**src/rtl/mul_div_unit_if.sv**
```systemverilog
`default_nettype none
// ============================================================================
// Module   : mul_div_unit_if
// Brief    : Request/result bundle between the issue logic and mul_div_unit.
// Revision : 1.0 - initial release
// ============================================================================
interface mul_div_unit_if #(
  parameter int WIDTH = 16
);
  logic             start;
  logic [1:0]       op;
  logic [WIDTH-1:0] a;
  logic [WIDTH-1:0] b;
  logic [3:0]       rd_in;
  logic             busy;
  logic             done;
  logic [WIDTH-1:0] result;
  logic [3:0]       rd_out;
  logic             wr_out;
  logic             dz;

  modport master (
    output start, op, a, b, rd_in,
    input  busy, done, result, rd_out, wr_out, dz
  );

  modport slave (
    input  start, op, a, b, rd_in,
    output busy, done, result, rd_out, wr_out, dz
  );
endinterface
`default_nettype wire

```
**src/rtl/mul_div_unit.sv**
```systemverilog
`default_nettype none
// ============================================================================
// Module   : mul_div_unit
// Brief    : Iterative unsigned MUL/MULH/DIVU/REMU, one bit per cycle.
// Revision : 1.0 - initial release
// ============================================================================
module mul_div_unit #(
  parameter int WIDTH = 16
) (
  input  wire logic      clk,
  input  wire logic      rst,
  mul_div_unit_if.slave  bus
);

  localparam int CNT_W = $clog2(WIDTH);

  typedef enum logic [1:0] {
    IDLE = 2'd0,
    RUN  = 2'd1,
    DONE = 2'd2
  } state_t;

  state_t           r_state;
  state_t           w_state_nxt;
  logic [CNT_W-1:0] r_cnt;
  logic [1:0]       r_op;
  logic [WIDTH-1:0] r_b;
  logic [WIDTH-1:0] r_hi;
  logic [WIDTH-1:0] r_lo;
  logic [3:0]       r_rd;
  logic [WIDTH-1:0] r_result;
  logic [3:0]       r_rd_out;
  logic             r_dz;

  logic             w_last;
  logic [WIDTH:0]   w_sum;
  logic [WIDTH:0]   w_shift;
  logic [WIDTH:0]   w_diff;
  logic [WIDTH-1:0] w_hi_nxt;
  logic [WIDTH-1:0] w_lo_nxt;
  logic [WIDTH-1:0] w_result_nxt;

  assign w_last = (r_state == RUN) && (r_cnt == CNT_W'(WIDTH - 1));

  always_ff @(posedge clk or negedge rst) begin
    if (!rst) begin
      r_state <= IDLE;
    end else begin
      r_state <= w_state_nxt;
    end
  end

  always_comb begin
    w_state_nxt = r_state;
    case (r_state)
      IDLE:    if (bus.start) w_state_nxt = RUN;
      RUN:     if (w_last)    w_state_nxt = DONE;
      DONE:                   w_state_nxt = IDLE;
      default:                w_state_nxt = IDLE;
    endcase
  end

  // hi/lo form one 2*WIDTH register: product {hi,lo} for multiply,
  // {remainder,quotient} for divide (lo starts as the dividend).
  always_comb begin
    w_sum    = {1'b0, r_hi} + {1'b0, (r_lo[0] ? r_b : {WIDTH{1'b0}})};
    w_shift  = {r_hi, r_lo[WIDTH-1]};
    w_diff   = w_shift - {1'b0, r_b};
    w_hi_nxt = r_hi;
    w_lo_nxt = r_lo;
    if (!r_op[1]) begin
      w_hi_nxt = w_sum[WIDTH:1];
      w_lo_nxt = {w_sum[0], r_lo[WIDTH-1:1]};
    end else if (!w_diff[WIDTH]) begin
      // A zero divisor always subtracts, giving all-ones quotient and rem = a
      w_hi_nxt = w_diff[WIDTH-1:0];
      w_lo_nxt = {r_lo[WIDTH-2:0], 1'b1};
    end else begin
      w_hi_nxt = w_shift[WIDTH-1:0];
      w_lo_nxt = {r_lo[WIDTH-2:0], 1'b0};
    end
    w_result_nxt = r_op[0] ? w_hi_nxt : w_lo_nxt;
  end

  always_ff @(posedge clk or negedge rst) begin
    if (!rst) begin
      r_cnt    <= '0;
      r_op     <= '0;
      r_b      <= '0;
      r_hi     <= '0;
      r_lo     <= '0;
      r_rd     <= '0;
      r_result <= '0;
      r_rd_out <= '0;
      r_dz     <= 1'b0;
    end else if ((r_state == IDLE) && bus.start) begin
      r_op  <= bus.op;
      r_b   <= bus.b;
      r_rd  <= bus.rd_in;
      r_hi  <= '0;
      r_lo  <= bus.a;
      r_cnt <= '0;
    end else if (r_state == RUN) begin
      r_hi  <= w_hi_nxt;
      r_lo  <= w_lo_nxt;
      r_cnt <= r_cnt + CNT_W'(1);
      if (w_last) begin
        r_result <= w_result_nxt;
        r_rd_out <= r_rd;
        r_dz     <= r_op[1] && (r_b == '0);
      end
    end
  end

  assign bus.busy   = (r_state == RUN);
  assign bus.done   = (r_state == DONE);
  assign bus.wr_out = (r_state == DONE);
  assign bus.result = r_result;
  assign bus.rd_out = r_rd_out;
  assign bus.dz     = r_dz;

endmodule
`default_nettype wire

```
**src/flat_wrapper.sv**
```systemverilog
// flat-port wrapper written by rule: the top's interface ports become plain ports
module mul_div_unit_flat 
#(
  parameter int WIDTH = 16
)
  (clk, rst, bus_start, bus_op, bus_a, bus_b, bus_rd_in, bus_busy, bus_done, bus_result, bus_rd_out, bus_wr_out, bus_dz);
  mul_div_unit_if #(.WIDTH(WIDTH)) bus_i ();
  input  wire logic clk;
  input  wire logic rst;
  input wire logic [$bits(bus_i.start)-1:0] bus_start;
  input wire logic [$bits(bus_i.op)-1:0] bus_op;
  input wire logic [$bits(bus_i.a)-1:0] bus_a;
  input wire logic [$bits(bus_i.b)-1:0] bus_b;
  input wire logic [$bits(bus_i.rd_in)-1:0] bus_rd_in;
  output wire logic [$bits(bus_i.busy)-1:0] bus_busy;
  output wire logic [$bits(bus_i.done)-1:0] bus_done;
  output wire logic [$bits(bus_i.result)-1:0] bus_result;
  output wire logic [$bits(bus_i.rd_out)-1:0] bus_rd_out;
  output wire logic [$bits(bus_i.wr_out)-1:0] bus_wr_out;
  output wire logic [$bits(bus_i.dz)-1:0] bus_dz;
  assign bus_i.start = bus_start;
  assign bus_i.op = bus_op;
  assign bus_i.a = bus_a;
  assign bus_i.b = bus_b;
  assign bus_i.rd_in = bus_rd_in;
  assign bus_busy = bus_i.busy;
  assign bus_done = bus_i.done;
  assign bus_result = bus_i.result;
  assign bus_rd_out = bus_i.rd_out;
  assign bus_wr_out = bus_i.wr_out;
  assign bus_dz = bus_i.dz;
  mul_div_unit #(.WIDTH(WIDTH)) u_core (.clk(clk), .rst(rst), .bus(bus_i));
endmodule
```
**config.mk**
```make
export PLATFORM = ihp-sg13g2
export DESIGN_NAME = mul_div_unit_flat
export DESIGN_NICKNAME = d
export VERILOG_FILES = /design/src/rtl/mul_div_unit_if.sv /design/src/rtl/mul_div_unit.sv /design/src/flat_wrapper.sv
export SDC_FILE = /design/constraint.sdc
export NUM_CORES = 1
export LEC_CHECK = 0
export BUFFER_PORTS_ARGS = -buffer_cell sg13g2_buf_2
export CAP_MARGIN = 30
export CORE_MARGIN = 18
export CORE_UTILIZATION = 25
export DETAILED_ROUTE_END_ITERATION = 10
export HOLD_SLACK_MARGIN = 0.15
export PLACE_DENSITY = 0.37
export SYNTH_ARGS = -nofsm -noshare
export SYNTH_HDL_FRONTEND = slang
export SYNTH_SLANG_ARGS = --single-unit
```
**constraint.sdc**
```tcl
create_clock -name clk -period 2.55 [get_ports clk]
set_input_delay 0.51 -clock clk [delete_from_list [all_inputs] [get_ports clk]]
set_output_delay 0.51 -clock clk [all_outputs]
set_load 0.02 [all_outputs]
```
# Word level (Yosys, flattened, before mapping)
# Index checks and enable logic that the tools add are counted.
word_totals:
  register_bits: 81
  inputBits: 41
  wordCells: 42
op_classes:
  n_eq_ne: 5
  n_bitwise: 1
  n_addsub: 3
  n_mux: 15
  reduce_logical: 8
op_table:
  columns: ["operator", "n"]
  rows:
  - ["16-bit two-way mux", 9]
  - ["16-bit by 16-bit adder with 17-bit output", 1]
  - ["17-bit by 16-bit subtractor with 17-bit output", 1]
  - ["16-bit zero test", 1]
  - ["4-bit two-way mux", 2]
  - ["4-bit by 1-bit adder with 4-bit output (second input constant)", 1]
  - ["4-bit == test (second input constant)", 1]
  - ["2-bit two-way mux", 2]
  - ["2-bit case mux with 2 select lines", 1]
  - ["1-bit logical AND", 3]
  - ["3-bit AND reduction", 1]
  - ["2-bit by 1-bit == test with 1-bit output (second input constant)", 1]
  - ["2-bit == test (second input constant)", 1]
  - ["2-bit zero test", 1]
  - ["2-bit by 1-bit != test with 1-bit output (second input constant)", 1]
  - ["2-bit != test (second input constant)", 1]
  - ["2-bit AND reduction", 1]
  - ["2-bit nonzero test", 1]
  - ["1-bit two-way mux", 1]
  - ["1-bit inverter", 1]

# Logic depth before layout (Yosys ltp)
# Gate-level depths: netlist of the first run.
depth:
  word_depth: 5
  depth_mapped: 16
  mapped_depth_nobuf: 13

# Worst setup path before layout of the first run
# Ideal clock, no wire load.
synth_timing:
  kind: "flip-flop to flip-flop"
  start: "register u_core.r_hi[0]"
  end: "register u_core.r_result[15], in the netlist u_core.bus.result[15]"
  slack_ns: 0.486
  path_stages_with_launch: 17
  arrival_ns: 1.941
  synth_period_minus_slack_ns: 2.064
  path_cell_list: "dfrbpq_1 > buf_16 > and2_1 > buf_4 > a221oi_1 > o21ai_1 > buf_4 > o21ai_1 > o21ai_1 > a221oi_1 > a221oi_1 > nor3_2 > nand3_1 > o21ai_1 > nor2b_1 > a21o_1 > o21ai_1"
synth_via:
  elab_chain_cells: 4
  word_cells_on_any_way: 6
  classes_between: "add/sub: 2; mux: 4"
synth_rtl:
  columns: ["item", "line", "source"]
  rows:
  - ["start: declaration", "mul_div_unit.sv:28", "logic [WIDTH-1:0] r_hi;"]
  - ["start signal: assignment", "mul_div_unit.sv:104", "r_hi <= w_hi_nxt;"]
  - ["17-bit by 16-bit subtractor with 17-bit output", "mul_div_unit.sv:68", "w_diff = w_shift - {1'b0, r_b};"]
  - ["16-bit two-way mux", "mul_div_unit.sv:74", "end else if (!w_diff[WIDTH]) begin"]
  - ["16-bit two-way mux", "mul_div_unit.sv:71", "if (!r_op[1]) begin"]
  - ["16-bit two-way mux *", "mul_div_unit.sv:82", "w_result_nxt = r_op[0] ? w_hi_nxt : w_lo_nxt;"]
  - ["end signal: assignment", "mul_div_unit.sv:108", "r_result <= w_result_nxt;"]
  - ["end: declaration", "mul_div_unit.sv:31", "logic [WIDTH-1:0] r_result;"]
# Mark *: on every way between the ends. The rest lies on a longest branch, timed or not.
# A chain may end at the register's enable or synchronous reset.

# Worst setup path in the final report of the first run
layout_timing:
  start: "register u_core.r_b[0]"
  end: "register u_core.r_result[0], in the netlist u_core.bus.result[0]"
layout_via:
  elab_chain_cells: 4
  word_cells_on_any_way: 8
  classes_between: "add/sub: 2; mux: 6"
layout_rtl:
  columns: ["item", "line", "source"]
  rows:
  - ["start: declaration", "mul_div_unit.sv:27", "logic [WIDTH-1:0] r_b;"]
  - ["start signal: assignment", "mul_div_unit.sv:98", "r_b <= bus.b;"]
  - ["17-bit by 16-bit subtractor with 17-bit output or 16-bit two-way mux (tied branches)", "mul_div_unit.sv:68, mul_div_unit.sv:66", null]
  - ["1-bit two-way mux, or another cell as far along", "mul_div_unit.sv:74", null]
  - ["16-bit two-way mux", "mul_div_unit.sv:71", null]
  - ["16-bit two-way mux *", "mul_div_unit.sv:82", null]
# Marks and branches as above.

==> run summary, run 1 <==
NumNets Final = 936
Slew headroom = 0.821
Pin count of the biggest net entering global routing = 17
Vias in the first global route = 6040
Max-fanout violation count = 1
I/O Buffers = 64
FF+latch count, synth = 81
Total Power = 8.44 mW
Drt first pass iters = 4
Synthesized area = 11100 sq um
WL Metal3 = 14000 microns
H-tree depth = 4
Worst Path Required = 2.72 ns
Remaining DRCs = 0
Share of layout cells above drive strength 1 = 0.130
Area Growth Syn to Fin = 13.2%
Setup crit end kind = flop
CTS Buf Count = 17
CP max-delay cell = a221oi_1
Cell taking the most area after synthesis = dfrbpq_1
Hold path cells = 2
IO Pins = 65
Most frequent cell after synthesis = o21ai_1
Minimum clock period = 2.39 ns
DRT Metal2 WL = 14500 microns
Max_cap viols = 0
Leak = 1990 nW
Yosys cell types = 41
Maximum clock path buffer count = 2
Routed Antenna Nets = 0
FP Rows = 55
Final period utilization = 0.939
Die Y = 246 microns
Core Util, Final = 0.287
Family with the most delay on the worst path = compound AO/OA/AOI/OAI gates
Peak VDD IR = 0.0250 V
Setup violators final = 0
Critical-path cell list = buf_1, nand2b_1, a21oi_1, nor3_2, nor4_1, a221oi_1, a21o_1, a221oi_1, nor4_2, nor3_2, buf_4, nand3b_1, xor2_1, a21o_1, a22oi_1
Register-to-register setup slack = 0.16 ns
Worst skew pair latency = 0.30 ns
Post-Syn Instances = 776
Metal4 wire len = 391 microns
DR vias/cell = 6.28
Sequential fraction of the synthesis area = 0.359
Syn avg cell area = 14.3 sq um
WS Path Type = reg -> reg
Hold_buf cts = 0
Final WL = 29000 microns
Placed cells = 869
Worst-path clk slew = 0.03 ns
Worst R2R Path Depth = 15
Vias = 5700
HP Class = reg -> reg
Pwr/cell area = 674 nW/um^2
Share of the synthesized area in the top cell type = 0.359
RSZ-0062 raised after global routing = true
Fmax = 418 MHz
GPL Wtd Cong = 0.492
Grt total ovfl = 0
Tapcell Cnt = 0
Core area = 43600 sq um
Sink Count = 81
Detailed Place HPWL = 23400 microns
Clk_skew = 0.00667 ns
Worst path bufs/invs = 2
Fillcell total = 3034
Worst-margin pin slew = 0.449 ns
DIE AREA = 60700 sq um
Synth area leaders = dfrbpq_1 36%, o21ai_1 8.8%, xnor2_1 5.9%, a21oi_1 4.9%, mux2_1 4.9%
WL/cell = 31.9 microns
Initial Util = 0.254
Antenna violations before repair = 0
Startpoint Class = flop
Failing checks = fanout limit
Hold_sp = u_core.bus.dz
CTS Root Cell = buf_8
First-pass GRT wire length = 43700 microns
# diodes = 0
GRT Util Overall = 0.0641
Setup TNS = 0 ns
CTS tree = built
WHS Endpoint = u_core.bus.dz
CP Max Fanout = 8
Status = complete, but fails checks
Synthesized netlist net count = 817
Reg2reg end = u_core.bus.result[0]
Final Hold Viols = 0
Synth warn = 1
Worst stage delay on the critical path = 0.24 ns
Critical path arrival = 2.56 ns
Die X-Extent = 246 microns
Ys flop type = dfrbpq_1
DR iter-0 viols = 262
RR Startpoint = u_core.r_b[0]
Max Slew Vio Count = 0
Synth top cells by count = 107 x o21ai_1, 81 x dfrbpq_1, 74 x nand2_1, 69 x nor2_1, 60 x a21oi_1
Final cell count without fillers = 908
-- kinds of logic (layout without fill, tap and decap cells) --
family / Yosys count / in the layout / share of synthesized area
compound gates: 225 / 225 / 0.200
xor+xnor: 55 / 55 / 0.0722
buf+inv: 100 / 232 / 0.0838
flops: 81 / 81 / 0.359
mux: 32 / 32 / 0.0561
simple gates: 283 / 283 / 0.229
-- cells in the final DEF, fill, tap and decap left out, types with 19 or more instances in the layout --
cell and n:
o21ai_1 107, buf_1 91, dfrbpq_1 80, nand2_1 74, buf_2 71, nor2_1 68
a21oi_1 60, inv_1 47, xnor2_1 45, a22oi_1 31, mux2_1 30, nor3_1 22
nand2b_1 19
-- worst register-to-register path, delay by kind of cell, from the launching register on --
kind,cells,stage delay (ns)
flip-flops,1,0.18
AND/OR/NAND/NOR,6,0.79
XOR/XNOR,1,0.14
AO/OA/AOI/OAI,6,0.83
buffers and inverters,2,0.32
-- worst max path at each step --
stage | start | depth (start not counted) | slack [ns] | to
finish | u_core.r_b[0] | 15 | 0.16 | u_core.bus.result[0]
global route | u_core.r_b[0] | 15 | -0.01 | u_core.bus.result[5]
CTS | u_core.r_b[2] | 15 | 0.11 | u_core.bus.result[6]
detailed placement | u_core.r_b[2] | 15 | 0.14 | u_core.bus.result[6]
global placement | u_core.r_b[2] | 15 | 0.15 | u_core.bus.result[9]
floorplan | u_core.r_hi[0] | 16 | 0.49 | u_core.bus.result[15]
-- layer usage --
layer	up-vias	share of wire	track usage
Metal1	2996	-	-
Metal2	2625	0.50	0.147
Metal3	77	0.48	0.113
Metal4	2	0.014	0
Metal5	-	0.00024	0
-- final cells by class --
class / instances / area (sq um) / area share
Clock buffer: 17 / 749 / 0.0599
Inverter: 35 / 196 / 0.0157
Clock inverter: 15 / 81.6 / 0.00652
Timing Repair Buffer: 165 / 1350 / 0.108
Multi-Input combinational cell: 595 / 6170 / 0.493
Sequential cell: 81 / 3970 / 0.317
-- where the power goes --
group          switching [mW]  internal [mW]
Clock                   0.484          0.957
Sequential              0.427           2.51
Combinational            2.38           1.68
Total                    3.29           5.15
-- sequential cells by signal, summed over array words and instances (netlist names), 2 cells and up --
signal and cells:
u_core.bus.rd_out 4, u_core.r_state 2, u_core.r_rd 4, u_core.r_hi 16
u_core.r_b 16, u_core.r_lo 16, u_core.r_cnt 4, u_core.bus.result 16
u_core.r_op 2
-- metrics by stage --
stage / setup WS (ns) / area [sq um] / hold slack, ns
finish: 0.156 / 12500 / 0.283
global route: -0.0118 / 12500 / 0.305
CTS: 0.115 / 12400 / 0.288
detailed placement: 0.142 / 11600 / 0.280
global placement: 0.152 / 11600 / 0.276
floorplan: 0.486 / 11100 / 0.270
-- timing repair --
action / CTS / global route
gates resized for setup: 0 / 7
endpoints found under the setup margin: 0 / 19
setup buffers: 0 / 7
Power figures use the tool's default switching activity.
==> inputs of run 2 (changes only) <==
BUFFER_PORTS_ARGS = -buffer_cell sg13g2_buf_4   (was -buffer_cell sg13g2_buf_2)
CTS_BUF_LIST = sg13g2_buf_4 sg13g2_buf_8 sg13g2_buf_16   (was default)
==> run 2 against run 1 <==
  * Die area stayed put
  * First-iteration DRC count rose by 42%
  * Global-route usage down 0.087 points
  * The flow still finishes with violations (fanout limit)
  * Clock skew is 0.0097 ns higher
  * Combinational power grew 4%
  * Largest cell class unchanged
  * Clock power hardly changed
  * Final area is 3.7% higher
  * Register-to-register slack barely moved
  * Count of clock-buffer cells in the layout is the same
  * Sequential cell count did not move
  * Worst hold slack improved by 0.0084 ns
  * Highest routed layer is now Metal4
  * Largest power group unchanged
  * Wire length decreased by 0.46%
==> run summary, run 2 (synthesized netlist as in run 1, its figures left out) <==
Fin Hold WS = 0.291 ns
H-tree depth = 4
Pwr/cell area = 664 nW/um^2
Clk_skew = 0.0164 ns
Sink Count = 81
Core area = 43600 sq um
Worst stage delay on the critical path = 0.22 ns
Hold_buf cts = 0
GRT Util Overall = 0.0632
RSZ-0062 raised after global routing = true
WL/cell = 31.4 microns
Worst skew pair latency = 0.31 ns
Final period utilization = 0.934
Area Growth Syn to Fin = 17.4%
HP Class = reg -> reg
Tapcell Cnt = 0
Minimum clock period = 2.38 ns
Worst-margin pin slew = 0.557 ns
CP max-delay cell = dfrbpq_1
DR iter-0 viols = 373
Peak VDD IR = 0.00939 V
Commonest non-fill, non-tap cells in the layout = 107 x o21ai_1, 95 x buf_1, 80 x dfrbpq_1
Drt first pass iters = 5
Critical-path cell list = nand2b_2, a21oi_2, nor3_2, o21ai_1, a221oi_1, buf_2, a21o_1, a221oi_1, buf_2, nor4_2, nor3_2, buf_8, nor3_1, xnor2_1, mux2_1, o21ai_1
Vias in the first global route = 6114
Max-fanout violation count = 1
Status = complete, but fails checks
Max_cap viols = 0
CTS Buf Count = 17
FP Rows = 55
Die Y = 246 microns
Grt total ovfl = 0
Fillcell total = 2999
Worst-path clk slew = 0.03 ns
Initial Util = 0.254
Vias = 5898
IO Pins = 65
Critical path arrival = 2.52 ns
Antenna violations before repair = 0
RR Startpoint = u_core.r_lo[15]
# diodes = 0
Max Slew Vio Count = 0
Die X-Extent = 246 microns
Setup violators final = 0
Remaining DRCs = 0
Hold path cells = 2
GPL Wtd Cong = 0.495
Share of layout cells above drive strength 1 = 0.137
Hold_sp = u_core.bus.result[1]
Commonest non-fill, non-tap cell in the layout = o21ai_1
CTS tree = built
DIE AREA = 60700 sq um
Worst Setup Slack, final = 0.167 ns
Leak = 1970 nW
Setup crit end kind = flop
CP Max Fanout = 8
Dpl ws = 0.0532 ns
CTS Root Cell = buf_8
Worst Path Required = 2.69 ns
Failing checks = fanout limit
WHS Endpoint = u_core.bus.result[1]
I/O Buffers = 64
Startpoint Class = flop
Final Hold Viols = 0
Routed Antenna Nets = 0
NumNets Final = 945
Pin count of the biggest net entering global routing = 17
First-pass GRT wire length = 43300 microns
Final WL = 28800 microns
Maximum clock path buffer count = 2
DRT Metal2 WL = 14200 microns
Register-to-register setup slack = 0.17 ns
Worst R2R Path Depth = 16
DR vias/cell = 6.43
WL Metal3 = 13800 microns
Worst path bufs/invs = 3
Family with the most delay on the worst path = compound AO/OA/AOI/OAI gates
Metal4 wire len = 795 microns
Fmax = 420 MHz
WS Path Type = reg -> reg
Core Util, Final = 0.298
Reg2reg end = u_core.bus.result[8]
Detailed Place HPWL = 23200 microns
Slew headroom = 0.778
run 2: cell types whose count changed in the layout (fill, tap and decap cells not counted), moves of 2 or more:
cell / previous run / this run
buf_1: 91 / 95
buf_4: 3 / 66
buf_2: 71 / 11
buf_8: 1 / 3
run 2: worst max path at each step:
stage | from | end | slack, ns | cells past startpoint
4_1_cts | u_core.r_b[0] | u_core.bus.result[5] | 0.03 | 16
6_report | u_core.r_lo[15] | u_core.bus.result[8] | 0.17 | 16
2_1_floorplan | u_core.r_hi[0] | u_core.bus.result[15] | 0.49 | 16
3_3_place_gp | u_core.r_b[0] | u_core.r_hi[13] | 0.09 | 14
5_1_grt | u_core.r_hi[0] | u_core.bus.result[14] | -0.04 | 16
3_5_place_dp | u_core.r_b[0] | u_core.bus.result[5] | 0.05 | 16
run 2: repair_timing:
| item | CTS | global route |
|---|---|---|
| gates resized for setup | 0 | 9 |
| setup buffers | 0 | 18 |
| endpoints found under the setup margin | 0 | 28 |
run 2: where the power goes:
group,switching [mW],internal (mW),total [mW]
clock,0.471,0.958,1.43
combinational,2.42,1.82,4.24
sequential,0.434,2.51,2.95
total,3.33,5.29,8.62
run 2: routing by layer:
| metal | track usage | share of wire | up-vias |
|---|---|---|---|
| Metal5 | 0 | 0 | - |
| Metal4 | 0.000358 | 0.028 | 0 |
| Metal3 | 0.110 | 0.48 | 122 |
| Metal2 | 0.146 | 0.49 | 2765 |
| Metal1 | - | - | 3011 |
run 2: metrics by stage:
| step | std cells | total power [mW] | TNS [ns] | cell area (sq um) |
|---|---|---|---|---|
| final | 917 | 8.62 | 0 | 13000 |
| after global routing | 917 | 9.28 | -0.111 | 13000 |
| after CTS | 899 | 8.59 | 0 | 12800 |
| after detailed placement | 867 | 7.10 | 0 | 12000 |
| after global placement | 867 | 7.11 | 0 | 12000 |
| after floorplan | 776 | 5.90 | 0 | 11100 |
run 2: worst reg2reg max path, stage by stage (launching register included):
cell and delay [ns]:
dfrbpq_1 0.22, nand2b_2 0.14, a21oi_2 0.08, nor3_2 0.14, o21ai_1 0.08, a221oi_1 0.16
buf_2 0.13, a21o_1 0.14, a221oi_1 0.09, buf_2 0.11, nor4_2 0.14, nor3_2 0.11
buf_8 0.10, nor3_1 0.13, xnor2_1 0.12, mux2_1 0.15, o21ai_1 0.16
run 2: area by class of cell:
class | instances | area (sq um) | area share
Clock buffer | 17 | 749 | 0.0577
Clock inverter | 15 | 81.6 | 0.00629
Inverter | 35 | 196 | 0.0151
Multi-Input combinational cell | 595 | 6190 | 0.477
Sequential cell | 81 | 3970 | 0.306
Timing Repair Buffer | 174 | 1790 | 0.138
==> inputs of run 3 (changes only) <==
BUFFER_PORTS_ARGS = default   (was -buffer_cell sg13g2_buf_4)
CORE_UTILIZATION = 60   (was 25)
DONT_BUFFER_PORTS = 1   (was default)
PLACE_DENSITY = 0.75   (was 0.37)
==> run 3 against run 2 <==
  * The run still ends with fanout limit unresolved
  * Wire length decreased by 17%
  * Non-clock buffer count decreased by 80
  * Global-route usage increased by 4.6 points
  * Final area decreased by 7.4%
  * Critical path depth decreased by 1
  * Critical path type unchanged
  * Largest power group unchanged
==> run summary, run 3 (synthesized netlist as in run 1, its figures left out) <==
Share of layout cells above drive strength 1 = 0.0645
Final WL = 23900 microns
Max-fanout violation count = 1
NumNets Final = 865
Vias = 5894
Startpoint Class = flop
Final period utilization = 0.959
Maximum clock path buffer count = 2
Sink Count = 81
CP max-delay cell = a221oi_1
Worst stage delay on the critical path = 0.25 ns
CTS Buf Count = 17
Dpl ws = 0.100 ns
Switching Fraction = 0.384
Critical path arrival = 2.79 ns
Worst path bufs/invs = 2
CP Max Fanout = 8
P_int = 5.10 mW
H-tree depth = 4
Core area = 17900 sq um
Worst Setup Slack, final = 0.104 ns
Max_cap viols = 0
Tapcell Cnt = 0
WS Path Type = reg -> reg
GRT Util Overall = 0.109
FP Rows = 35
Peak VDD IR = 0.0106 V
Clk_skew = 0.00900 ns
Status = complete, but fails checks
Vias in the first global route = 5549
Initial Util = 0.618
DR iter-0 viols = 442
Drt first pass iters = 4
Area Growth Syn to Fin = 8.65%
Failing checks = fanout limit
Die X-Extent = 172 microns
Detailed Place HPWL = 17600 microns
CTS Root Cell = buf_4
Setup TNS = 0 ns
Fillcell total = 884
Slew headroom = 0.853
GPL Wtd Cong = 0.515
Worst-path clk slew = 0.04 ns
Total Power = 8.28 mW
Sw Pwr = 3.18 mW
HP Class = in -> async
Worst skew pair latency = 0.46 ns
IO Pins = 65
Remaining DRCs = 0
Setup violators final = 0
Final Hold Viols = 0
Family with the most delay on the worst path = compound AO/OA/AOI/OAI gates
RSZ-0062 raised after global routing = true
First-pass GRT wire length = 36700 microns
Flop pwr share = 0.365
Pwr/cell area = 689 nW/um^2
DR vias/cell = 7.04
Max Slew Vio Count = 0
Fmax = 409 MHz
Pin count of the biggest net entering global routing = 82
# diodes = 0
Worst-margin pin slew = 0.369 ns
Routed Antenna Nets = 0
Comb pwr share = 0.462
CTS tree = built
Commonest non-fill, non-tap cells in the layout = 107 x o21ai_1, 77 x dfrbpq_1, 74 x nand2_1
DIE AREA = 29500 sq um
Worst Path Required = 2.89 ns
I/O Buffers = 0
Minimum clock period = 2.45 ns
Part of the power in the clock network = 0.173
Critical-path cell list = nor2b_2, a21oi_1, nor2_2, o21ai_1, a221oi_1, a21o_1, a221oi_1, buf_2, nor4_2, nor3_2, buf_4, nor3_1, xnor2_1, o21ai_1, mux2_1
Commonest non-fill, non-tap cell in the layout = o21ai_1
WL/cell = 28.5 microns
Setup crit end kind = flop
Antenna violations before repair = 0
Grt total ovfl = 0
Die Y = 172 microns
Leak = 440 nW
[run 3: cell count changes in the layout (fill, tap and decap cells not counted), moves of 2 or more]
cell / delta
dfrbpq_2: +3
nand2b_2: -2
dfrbpq_1: -3
buf_8: -3
buf_2: -5
dlygate4sd3_1: +16
nor2_1: +2
buf_1: -24
buf_4: -64
nand2b_1: +2
nor2_2: -2
[run 3: repair_timing]
action	in CTS	in global routing
hold buffers	8	8
endpoints found under the setup margin	0	19
gates resized for setup	0	12
setup buffers	0	11
hold endpoints to repair	8	11
[run 3: per-layer routing]
metal	global-route usage	wire length (microns)
Metal5	0	37
Metal2	0.274	11600
Metal4	0.00340	1670
Metal3	0.171	10600
[run 3: area by class of cell]
type / instances / area [sq um] / area share
clock buffers: 17 / 740 / 0.0616
clock inverters: 15 / 81.6 / 0.00680
inverters: 35 / 196 / 0.0163
multi-input cells: 595 / 6180 / 0.514
flip-flops and latches: 81 / 3980 / 0.331
repair buffers: 94 / 846 / 0.0704
[run 3: through the flow]
step | instances | utilization | cell area, sq um | hold WS [ns]
2_1_floorplan | 776 | - | 11100 | 0.270
3_3_place_gp | 778 | 0.604 | 10800 | 0.292
3_5_place_dp | 778 | 0.604 | 10800 | 0.300
4_1_cts | 818 | 0.657 | 11800 | 0.155
5_1_grt | 837 | 0.671 | 12000 | 0.147
6_report | 837 | 0.671 | 12000 | 0.158
[run 3: worst paths after layout]
kind	cells after the start	end	from	slack (ns)
max	15	u_core.bus.result[6]	u_core.r_hi[1]	0.10
min	0	u_core.r_rd[2]	rst	0.16
max reg2reg	15	u_core.bus.result[6]	u_core.r_hi[1]	0.10
min reg2reg	2	u_core.r_lo[7]	u_core.r_lo[7]	0.31
max in group asynchronous	1	u_core.r_lo[5]	rst	1.90
min in group clk	2	u_core.r_b[1]	bus_b[1]	0.17
[run 3: power groups by stage]
| stage | Sequential [mW] | Combinational [mW] | Clock (mW) |
|---|---|---|---|
| floorplan | 2.74 | 3.16 | 0 |
| global placement | 3.01 | 3.49 | 0 |
| detailed placement | 3.03 | 3.58 | 0 |
| CTS | 3.02 | 3.64 | 1.45 |
| global route | 3.09 | 4.19 | 1.50 |
| finish | 3.02 | 3.83 | 1.43 |
